`config.mk`:
```
export PLATFORM = asap7
export DESIGN_NAME = dpll_step_sequencer
export DESIGN_NICKNAME = d
export VERILOG_FILES = /design/src/rtl/dpll_step_sequencer.sv
export SDC_FILE = /design/constraint.sdc
export NUM_CORES = 1
export LEC_CHECK = 0
export BUFFER_PORTS_ARGS = -buffer_cell BUFx4_ASAP7_75t_R
export CAP_MARGIN = 5
export CORE_MARGIN = 1
export CORE_UTILIZATION = 56
export CORNER = WC
export DETAILED_ROUTE_END_ITERATION = 16
export GPL_ROUTABILITY_DRIVEN = 0
export HOLD_SLACK_MARGIN = 5.0
export PLACE_DENSITY_LB_ADDON = 0.08
export SETUP_SLACK_MARGIN = 30.0
export SYNTH_ARGS = -nofsm -noshare
export SYNTH_HDL_FRONTEND = slang
export SYNTH_SLANG_ARGS = --single-unit
```
`constraint.sdc`:
```
# times in ps, capacitances in fF
create_clock -name clk -period 715 [get_ports clk]
set_clock_uncertainty 15 [all_clocks]
set_input_delay 71.5 -clock clk [delete_from_list [all_inputs] [get_ports clk]]
set_output_delay 71.5 -clock clk [all_outputs]
set_load 0.5 [all_outputs]
```
`src/rtl/dpll_step_sequencer.sv`:
```
// Step sequencer for the asynchronous DPLL var chain: issues forward/backtrack
// steps over a 4-phase handshake, randomises polarity and reports SAT/UNSAT/TIMEOUT.
module dpll_step_sequencer #(
  parameter int unsigned N_VARS     = 64,
  parameter int unsigned SETTLE_CYC = 4,
  parameter int unsigned STEP_W     = 32
) (
  input  logic              clk,
  input  logic              rst_n,
  input  logic              start,
  input  logic [15:0]       seed,
  input  logic [STEP_W-1:0] max_steps,
  output logic              step_req,
  input  logic              step_ack,
  input  logic              conflict_in,
  input  logic              sat_end,
  input  logic              unsat_end,
  output logic              conflict_out,
  output logic              control,
  output logic [N_VARS-1:0] random_bits,
  output logic              busy,
  output logic              sat,
  output logic              unsat,
  output logic              timeout,
  output logic [STEP_W-1:0] step_count
);

  localparam int unsigned LFSR_W = 16;
  localparam int unsigned SET_W  = (SETTLE_CYC < 1) ? 1 : $clog2(SETTLE_CYC + 1);
  localparam logic [LFSR_W-1:0] LFSR_RST  = 16'h0001;
  localparam logic [LFSR_W-1:0] SEED_ALT  = 16'hACE1;

  localparam logic [3:0] S_IDLE     = 4'd0;
  localparam logic [3:0] S_LOAD     = 4'd1;
  localparam logic [3:0] S_CLEAR    = 4'd2;
  localparam logic [3:0] S_ISSUE    = 4'd3;
  localparam logic [3:0] S_WAIT_ACK = 4'd4;
  localparam logic [3:0] S_SETTLE   = 4'd5;
  localparam logic [3:0] S_EVAL     = 4'd6;
  localparam logic [3:0] S_SAT      = 4'd7;
  localparam logic [3:0] S_UNSAT    = 4'd8;
  localparam logic [3:0] S_TIMEOUT  = 4'd9;

  logic [3:0]        state, state_d;
  logic [LFSR_W-1:0] lfsr, lfsr_d, lfsr_adv;
  logic [SET_W-1:0]  settle_cnt, settle_d;
  logic              mode_back, mode_back_d;
  logic [3:0]        sync1, sync2;
  logic              ack_s, conf_s, sat_s, unsat_s;

  logic              step_req_d, conflict_out_d, control_d, busy_d;
  logic              sat_d, unsat_d, timeout_d;
  logic [N_VARS-1:0] random_bits_d;
  logic [STEP_W-1:0] step_count_d;

  // Two-flop synchronizers for the asynchronous chain/clause signals
  always_ff @(posedge clk or negedge rst_n) begin
    if (!rst_n) begin
      sync1 <= '0;
      sync2 <= '0;
    end else begin
      sync1 <= {step_ack, conflict_in, sat_end, unsat_end};
      sync2 <= sync1;
    end
  end

  assign ack_s   = sync2[3];
  assign conf_s  = sync2[2];
  assign sat_s   = sync2[1];
  assign unsat_s = sync2[0];

  assign lfsr_adv = {lfsr[14:0], lfsr[15] ^ lfsr[13] ^ lfsr[12] ^ lfsr[10]};

  // Low 16 vars take the LFSR directly; higher groups are XOR-mixed with one LFSR bit
  function automatic logic [N_VARS-1:0] spread(input logic [LFSR_W-1:0] l);
    logic [N_VARS-1:0] r;
    r = '0;
    for (int i = 0; i < int'(N_VARS); i++) begin
      if (i < int'(LFSR_W)) r[i] = l[4'(i)];
      else                  r[i] = l[4'(i)] ^ l[4'(i / int'(LFSR_W))];
    end
    return r;
  endfunction

  always_ff @(posedge clk or negedge rst_n) begin
    if (!rst_n) begin
      state        <= S_IDLE;
      lfsr         <= LFSR_RST;
      settle_cnt   <= '0;
      mode_back    <= 1'b0;
      step_req     <= 1'b0;
      conflict_out <= 1'b0;
      control      <= 1'b0;
      busy         <= 1'b0;
      sat          <= 1'b0;
      unsat        <= 1'b0;
      timeout      <= 1'b0;
      random_bits  <= '0;
      step_count   <= '0;
    end else begin
      state        <= state_d;
      lfsr         <= lfsr_d;
      settle_cnt   <= settle_d;
      mode_back    <= mode_back_d;
      step_req     <= step_req_d;
      conflict_out <= conflict_out_d;
      control      <= control_d;
      busy         <= busy_d;
      sat          <= sat_d;
      unsat        <= unsat_d;
      timeout      <= timeout_d;
      random_bits  <= random_bits_d;
      step_count   <= step_count_d;
    end
  end

  always_comb begin
    state_d        = state;
    lfsr_d         = lfsr;
    settle_d       = settle_cnt;
    mode_back_d    = mode_back;
    step_req_d     = step_req;
    conflict_out_d = conflict_out;
    control_d      = control;
    busy_d         = busy;
    sat_d          = sat;
    unsat_d        = unsat;
    timeout_d      = timeout;
    random_bits_d  = random_bits;
    step_count_d   = step_count;

    case (state)
      S_IDLE, S_SAT, S_UNSAT, S_TIMEOUT: begin
        if (start) begin
          state_d   = S_LOAD;
          busy_d    = 1'b1;
          control_d = 1'b0;
        end
      end
      S_LOAD: begin
        lfsr_d       = (seed == 16'h0000) ? SEED_ALT : seed;
        step_count_d = '0;
        sat_d        = 1'b0;
        unsat_d      = 1'b0;
        timeout_d    = 1'b0;
        mode_back_d  = 1'b0;
        control_d    = 1'b1;
        state_d      = S_CLEAR;
      end
      S_CLEAR: begin
        if (!ack_s && !sat_s && !unsat_s) begin
          if (max_steps == '0) begin
            state_d   = S_TIMEOUT;
            timeout_d = 1'b1;
            busy_d    = 1'b0;
          end else begin
            state_d = S_ISSUE;
          end
        end
      end
      S_ISSUE: begin
        // Never raise a request onto a chain that has not returned to zero
        if (!ack_s) begin
          step_req_d     = 1'b1;
          conflict_out_d = mode_back;
          lfsr_d         = lfsr_adv;
          random_bits_d  = spread(lfsr_adv);
          state_d        = S_WAIT_ACK;
        end
      end
      S_WAIT_ACK: begin
        if (ack_s) begin
          step_req_d     = 1'b0;
          conflict_out_d = 1'b0;
          if (step_count != '1) step_count_d = step_count + STEP_W'(1);
          settle_d       = SET_W'(SETTLE_CYC);
          state_d        = S_SETTLE;
        end
      end
      S_SETTLE: begin
        if (settle_cnt != '0) settle_d = settle_cnt - SET_W'(1);
        if (settle_cnt == '0 && !ack_s) state_d = S_EVAL;
      end
      S_EVAL: begin
        if (unsat_s) begin
          state_d = S_UNSAT;
          unsat_d = 1'b1;
          busy_d  = 1'b0;
        end else if (conf_s) begin
          mode_back_d = 1'b1;
          state_d     = S_ISSUE;
        end else if (sat_s) begin
          state_d = S_SAT;
          sat_d   = 1'b1;
          busy_d  = 1'b0;
        end else if (step_count >= max_steps) begin
          state_d   = S_TIMEOUT;
          timeout_d = 1'b1;
          busy_d    = 1'b0;
        end else begin
          mode_back_d = 1'b0;
          state_d     = S_ISSUE;
        end
      end
      default: state_d = S_IDLE;
    endcase
  end

endmodule

```
==> metrics.md, run 1 <==
| Metric | Value |
|---|---|
| Post-Place Setup Slack | about 78 ps |
| Leak pwr | 1200 nW |
| Worst hold slack | between 15 and 20 ps |
| Setup crit end kind | flip-flop |
| Final setup violation count | 0 |
| Remaining DRCs | 0 |
| R2r setup slk | roughly 65 ps |
| Iter 0 DRT Violations | 255 |
| Die ar. | between 200 and 250 µm² |
| RSZ-0062 raised after global routing | no |
| Most common cell after layout, fill and taps aside | BUFx4 |
| Max Freq | 1540 MHz |
| Yosys warning total | 1 |
| Core area | approximately 160 µm² |
| Synth area leaders | DFFASRHQNx1, NAND2x1, XOR2x2 |
| Ys async rst share | 1.00 |
| Post-CTS Resized | 0 |
| Main flop type after synthesis | DFFASRHQNx1 |
| Clock H-tree levels | 3 |
| Delay of the slowest cell on the worst path | approximately 120 ps |
| Worst slew pin tran | between 200 and 250 ps |
| Slowest-stage cell, CP | DFFASRHQNx1 |
| Final HPWL DP | 1510 µm |
| Yosys top cell area share | 0.401 |
| Total power | ~0.56 mW |
| CTS Sinks | a little under 100 |
| Critical path data arrival time | around 710 ps |
| Mean routed wirelength per cell | approximately 1.9 µm |
| Fraction of layout instances using a drive strength above 1 | 0.349 |
| Max Cap Viol | 0 |
| Clk slew on worst S/H paths | between 40 and 50 ps |
| Post-synth cell types | 42 |
| P per Cell Area | roughly 5100 nW/µm² |
| Total GRT Usage | 0.109 |
| Initial core utilization | 0.567 |
| Via count | 6807 |
| Min-Delay Path Depth | 3 |
| Synth Register Bits | 97 |
| I/O pins | around 160 |
| Status | complete, no violations |
| Worst IR Drop VDD | around 2 mV |
| Min-Delay Path Class | in2reg |
| CP Max Fanout | 8 |
| Slew Limit Fails | 0 |
| Avg Cell Area, Syn | 0.135 µm² |
| Remaining global-route overflow | 0 |
| Largest net degree at the start of global routing | 54 |
| DRT antenna net count | 0 |
| Final TNS setup | 0 ps |
| Ant diodes | 0 |
| CTS tree | built |
| Fraction of the yosys area taken by sequential cells | 0.401 |
| Clk Tree Root Cell | BUFx4 |
| Nets@finish | around 960 |
| Fin crit share | 0.909 |
| Setup crit start kind | flip-flop |
| Final worst slack | 65.0 ps |
| Rows | 47 |
| WHS Endpoint | sync1[2] |
| Post-synth top area cell | DFFASRHQNx1 |
| Critical R2R Launch | step_count[2] |
| Fillers | 921 |
| Crit-path cells | OR4x2 -> OR4x2 -> OR3x1 -> OAI22x1 -> OR4x1 -> OR4x1 -> XNOR2x1 -> AND2x2 |
| TritonCTS buffer count | 9 |
| Worst path buffer plus inverter count | 0 |
| Critical Path RT | a little under 800 ps |
| Max clock buf depth | 2 |
| Number of global-route vias before repair | between 6000 and 7000 |
| Global-route wire length before repair | ~3100 µm |
| Setup CP Type | reg2reg |
| Via density | roughly 6.8 |
| Port Buffers | 122 |
| Synthesized cell area | a little over 90 µm² |
| Final hold vios | 0 |
| End-of-flow core utilization | 0.687 |
| DR pass1 iterations | 4 |
| Synth Instances | ~680 |
| R2r worst-path depth | 8 |
| Die X | ~15 µm |
| Slew headroom | 0.318 |
| Final WL | 1930 µm |
| Most frequent cells in the layout | BUFx4, INVx1, DFFASRHQNx1, TIEHIx1, NAND2x1 |
| Top delay family on crit path | simple AND/OR/NAND/NOR gates |
| Worst r2r dst | step_count[26] |
| Chip height | between 10 and 15 µm |
| Area Overhead vs Synth | 21.3% |
| Clock latency at the later pin of the worst-skew pair | approximately 98 ps |
| Hold_sp | conflict_in |
| Min Tclk post-route | ~650 ps |
==> worst min-delay path, stage by stage <==
cell	delay (ps)
BUFx2	23
BUFx4	37
BUFx2	28
==> cells by family (layout without fill, tap and decap cells) <==
| kind of cell | count (synthesis) | in the layout | share of synthesized area |
|---|---|---|---|
| xor+xnor | 48 | 48 | 0.0843 |
| other cells | 2 | 132 | 0.000955 |
| compound gates | 138 | 138 | 0.174 |
| buf+inv | 172 | 269 | 0.108 |
| flops | 97 | 97 | 0.401 |
| simple gates | 218 | 218 | 0.223 |
| fa+ha+maj | 6 | 6 | 0.00859 |
==> how the worst max path moves through the flow <==
stage / from / to / slack, ps / cells past startpoint
final: step_count[2] / step_count[26] / 65 / 8
after global routing: step_count[2] / step_count[26] / 44 / 8
after CTS: step_count[2] / step_count[26] / 69 / 8
after detailed placement: step_count[2] / step_count[26] / 78 / 8
after global placement: step_count[2] / step_count[26] / 83 / 8
after floorplan: step_count[1] / step_count[14] / 100 / 8
==> Yosys cell counts (10+ instances only) <==
cell type    number
OA211x2          16
BUFx2            65
NOR2x1           14
DFFASRHQNx1      97
OR4x1            17
AO221x1          10
OR3x1            22
INVx1           100
OAI21x1          22
OA21x2           31
XNOR2x2          13
AOI21x1          23
OR2x2            16
NAND2x1          61
AO21x1           18
AND2x2           17
XOR2x2           33
AND3x1           34
==> through the flow <==
stage	instances	instance area [µm²]
after floorplan	811	97.3
after global placement	975	109
after detailed placement	975	109
after CTS	1001	111
after global routing	1002	111
final	1002	111
==> report_power, final <==
| part | internal (mW) | total (mW) | switching [mW] |
|---|---|---|---|
| logic | 0.164 | 0.291 | 0.127 |
| registers | 0.163 | 0.204 | 0.0407 |
| clock network | 0.0236 | 0.0697 | 0.0460 |
==> per-layer routing <==
layer | routed length, µm | GRT usage | up-vias
M6 | 0 | 0 | 0
M7 | 0 | 0 | -
M3 | 940 | 0.219 | 491
M4 | 228 | 0.0343 | 99
M5 | 87 | 0.0350 | 0
M1 | - | - | 2549
M2 | 668 | 0.248 | 3668
==> layout make-up <==
cell class / instances / area (µm²) / area share
multi-input combinational: 410 / 44.9 / 0.404
sequential: 97 / 36.8 / 0.331
timing repair buffer: 153 / 14.8 / 0.133
tie: 132 / 5.77 / 0.0519
inverter: 100 / 4.37 / 0.0394
tap: 94 / 2.74 / 0.0247
clock buffer: 10 / 0.991 / 0.00892
clock inverter: 6 / 0.846 / 0.00761
==> registers in the layout, indices dropped and copies added, names as in the netlist <==
register      flops
sync1             4
step_count       32
settle_cnt        3
control           1
busy              1
conflict_out      1
random_bits      26
sync2             4
state             4
step_req          1
mode_back         1
timeout           1
sat               1
unsat             1
lfsr             16
==> repair_timing <==
item	in CTS	in global routing
hold buffers	10	1
setup buffers	0	0
hold endpoints to repair	56	1
No activity file was read; power rests on OpenSTA's default activity.
==> inputs of run 2 (changes only) <==
GPL_TIMING_DRIVEN = 0   (was unset)
==> run 2 against run 1 <==
  * Critical path depth unchanged
  * Routed wire length increased by 2.4%
  * Utilization increased by 2.9 points
  * Die area unchanged
  * Flip-flop and latch count unchanged
  * Via count increased by 3.5%
  * Sequential share of layout area decreased by 1.3 points
  * Clock power decreased by 0.7%
  * Clock-buffer cell count unchanged
  * First-iteration DRC count decreased by 14%
  * Cell area increased by 4.2%
  * Critical path type unchanged
  * Largest cell class unchanged
==> metrics.md, run 2 (synthesis gave the netlist of run 1 again) <==
| Metric | Value |
|---|---|
| Status | complete, no violations (unchanged) |
| Critical path data arrival time | 714 ps (was 706 ps) |
| Critical R2R Launch | step_count[1] (was step_count[2]) |
| Chip height | 14.8 µm (unchanged) |
| Core area | 162 µm² (unchanged) |
| Clk slew on worst S/H paths | 44 ps (was 47 ps) |
| Slowest-stage cell, CP | DFFASRHQNx1 (unchanged) |
| Fin crit share | 0.922 (was 0.909) |
| Hold_sp | step_ack (was conflict_in) |
| Most common cell after layout, fill and taps aside | BUFx4 (unchanged) |
| TritonCTS buffer count | 9 (unchanged) |
| Top flop regs | step_count (32), random_bits (26), lfsr (16) (unchanged) |
| P per Cell Area | 5040 nW/µm² (was 5080 nW/µm²) |
| I/O pins | 158 (unchanged) |
| Max Cap Viol | 0 (unchanged) |
| Clock H-tree levels | 3 (unchanged) |
| Iter 0 DRT Violations | 219 (was 255) |
| Setup crit start kind | flip-flop (unchanged) |
| Via density | 6.67 (was 6.79) |
| Nets@finish | 1013 (was 958) |
| Final setup violation count | 0 (unchanged) |
| Number of global-route vias before repair | 6606 (was 6525) |
| Min-Delay Path Class | in2reg (unchanged) |
| Fillers | 912 (was 921) |
| Delay of the slowest cell on the worst path | 135 ps (was 119 ps) |
| Clock latency at the later pin of the worst-skew pair | 98 ps (about the same) |
| Final HPWL DP | 1550 µm (was 1510 µm) |
| Final TNS setup | 0 ps (unchanged) |
| Global-route wire length before repair | 3130 µm (was 3090 µm) |
| Mean routed wirelength per cell | 1.87 µm (was 1.92 µm) |
| Placement Cell Area | 113 µm² (was 109 µm²) |
| Remaining DRCs | 0 (unchanged) |
| Via count | 7046 (was 6807) |
| Max clock buf depth | 2 (unchanged) |
| Setup CP Type | reg2reg (unchanged) |
| WHS Endpoint | sync1[3] (was sync1[2]) |
| Worst IR Drop VDD | 2.30 mV (was 2.00 mV) |
| Max reg flops | 32 (unchanged) |
| Initial core utilization | 0.567 (unchanged) |
| Worst slew pin tran | 232 ps (was 218 ps) |
| Post-CTS Setup Bufs | 0 (unchanged) |
| Die X | 14.8 µm (unchanged) |
| Area Overhead vs Synth | 26.4% (was 21.3%) |
| Post-CTS Resized | 0 (unchanged) |
| Worst r2r dst | step_count[14] (was step_count[26]) |
| Max Freq | 1520 MHz (was 1540 MHz) |
| Total GRT Usage | 0.111 (was 0.109) |
| Most frequent cells in the layout | BUFx4, INVx1, DFFASRHQNx1, TIEHIx1, BUFx2 (was BUFx4, INVx1, DFFASRHQNx1, TIEHIx1, NAND2x1) |
| Setup crit end kind | flip-flop (unchanged) |
| R2r worst-path depth | 8 (unchanged) |
| Crit-path cells | OR4x2 -> OR4x2 -> OR3x1 -> OR2x2 -> OR5x1 -> OR2x2 -> XNOR2x1 -> AND2x4 (was OR4x2 -> OR4x2 -> OR3x1 -> OAI22x1 -> OR4x1 -> OR4x1 -> XNOR2x1 -> AND2x2) |
| Rows | 47 (unchanged) |
| Min-Delay Path Depth | 3 (unchanged) |
| Slew headroom | 0.276 (was 0.318) |
| Clk Tree Root Cell | BUFx4 (unchanged) |
| Remaining global-route overflow | 0 (unchanged) |
| Min Tclk post-route | 659 ps (was 650 ps) |
| Final WL | 1970 µm (was 1930 µm) |
| Slew Limit Fails | 0 (unchanged) |
| Largest net degree at the start of global routing | 35 (was 54) |
| Fin area | 116 µm² (was 111 µm²) |
| Final hold vios | 0 (unchanged) |
| CTS tree | built (unchanged) |
| Leak pwr | 1320 nW (was 1200 nW) |
| Critical Path RT | 770 ps (was 771 ps) |
| DR pass1 iterations | 4 (unchanged) |
| R2r setup slk | 56 ps (was 65 ps) |
| CP Max Fanout | 7 (was 8) |
| RSZ-0062 raised after global routing | no (unchanged) |
| Ant diodes | 0 (unchanged) |
| Fraction of layout instances using a drive strength above 1 | 0.386 (was 0.349) |
| CTS Sinks | 97 (unchanged) |
| DRT antenna net count | 0 (unchanged) |
| Die ar. | 219 µm² (unchanged) |
| Top reg by flops | step_count (unchanged) |
| Port Buffers | 122 (unchanged) |
-- run 2: stage by stage --
step,worst slack [ps],power [mW],hold WS [ps],util,std cells
6_report,55.6,0.584,16.7,0.716,1056
4_1_cts,58.7,0.585,12.9,0.716,1056
3_5_place_dp,69.2,0.517,54.4,0.700,1029
2_1_floorplan,100,0.432,13.7,-,811
5_1_grt,44.5,0.607,7.92,0.716,1056
3_3_place_gp,74.4,0.510,52.7,0.696,1027
-- run 2: layout make-up --
type | instances | area, µm² | share of cell area
multi-input combinational | 410 | 44.9 | 0.388
clock buffer | 10 | 1.12 | 0.00969
sequential | 97 | 36.8 | 0.317
tap | 94 | 2.74 | 0.0237
timing repair buffer | 136 | 14.0 | 0.121
clock inverter | 5 | 0.671 | 0.00579
tie | 132 | 5.77 | 0.0498
buffer | 72 | 5.53 | 0.0477
inverter | 100 | 4.37 | 0.0378
-- run 2: where the power goes --
| part | switching [mW] | leakage [nW] | internal, mW |
|---|---|---|---|
| sequential | 0.0283 | 220 | 0.163 |
| combinational | 0.145 | 1070 | 0.177 |
| clock | 0.0435 | 26.6 | 0.0256 |
| total | 0.217 | 1320 | 0.365 |
-- run 2: per-layer routing --
metal	up-vias	global-route usage	wire, µm
M1	2658	-	-
M2	3758	0.259	694
M3	535	0.221	951
M4	95	0.0295	240
M5	0	0.0348	85
M6	0	0	0
M7	-	0	0
-- run 2: timing repair --
action / 4_1_cts / 5_1_grt
endpoints found under the hold margin: 40 / 0
setup endpoints to repair: 0 / 0
hold buffers: 12 / 0
-- run 2: critical path, delay by kind of cell, from the launching register on --
kind          cells  cell delay [ps]
xor+xnor          1               22
flops             1              135
simple gates      7              458
-- run 2: how the worst max path moves through the flow --
stage	cells past startpoint	end	slack [ps]	start
finish	8	step_count[14]	56	step_count[1]
global placement	8	step_count[14]	74	step_count[1]
global route	8	step_count[14]	44	step_count[1]
CTS	8	step_count[14]	59	step_count[1]
detailed placement	8	step_count[14]	69	step_count[1]
floorplan	8	step_count[14]	100	step_count[1]
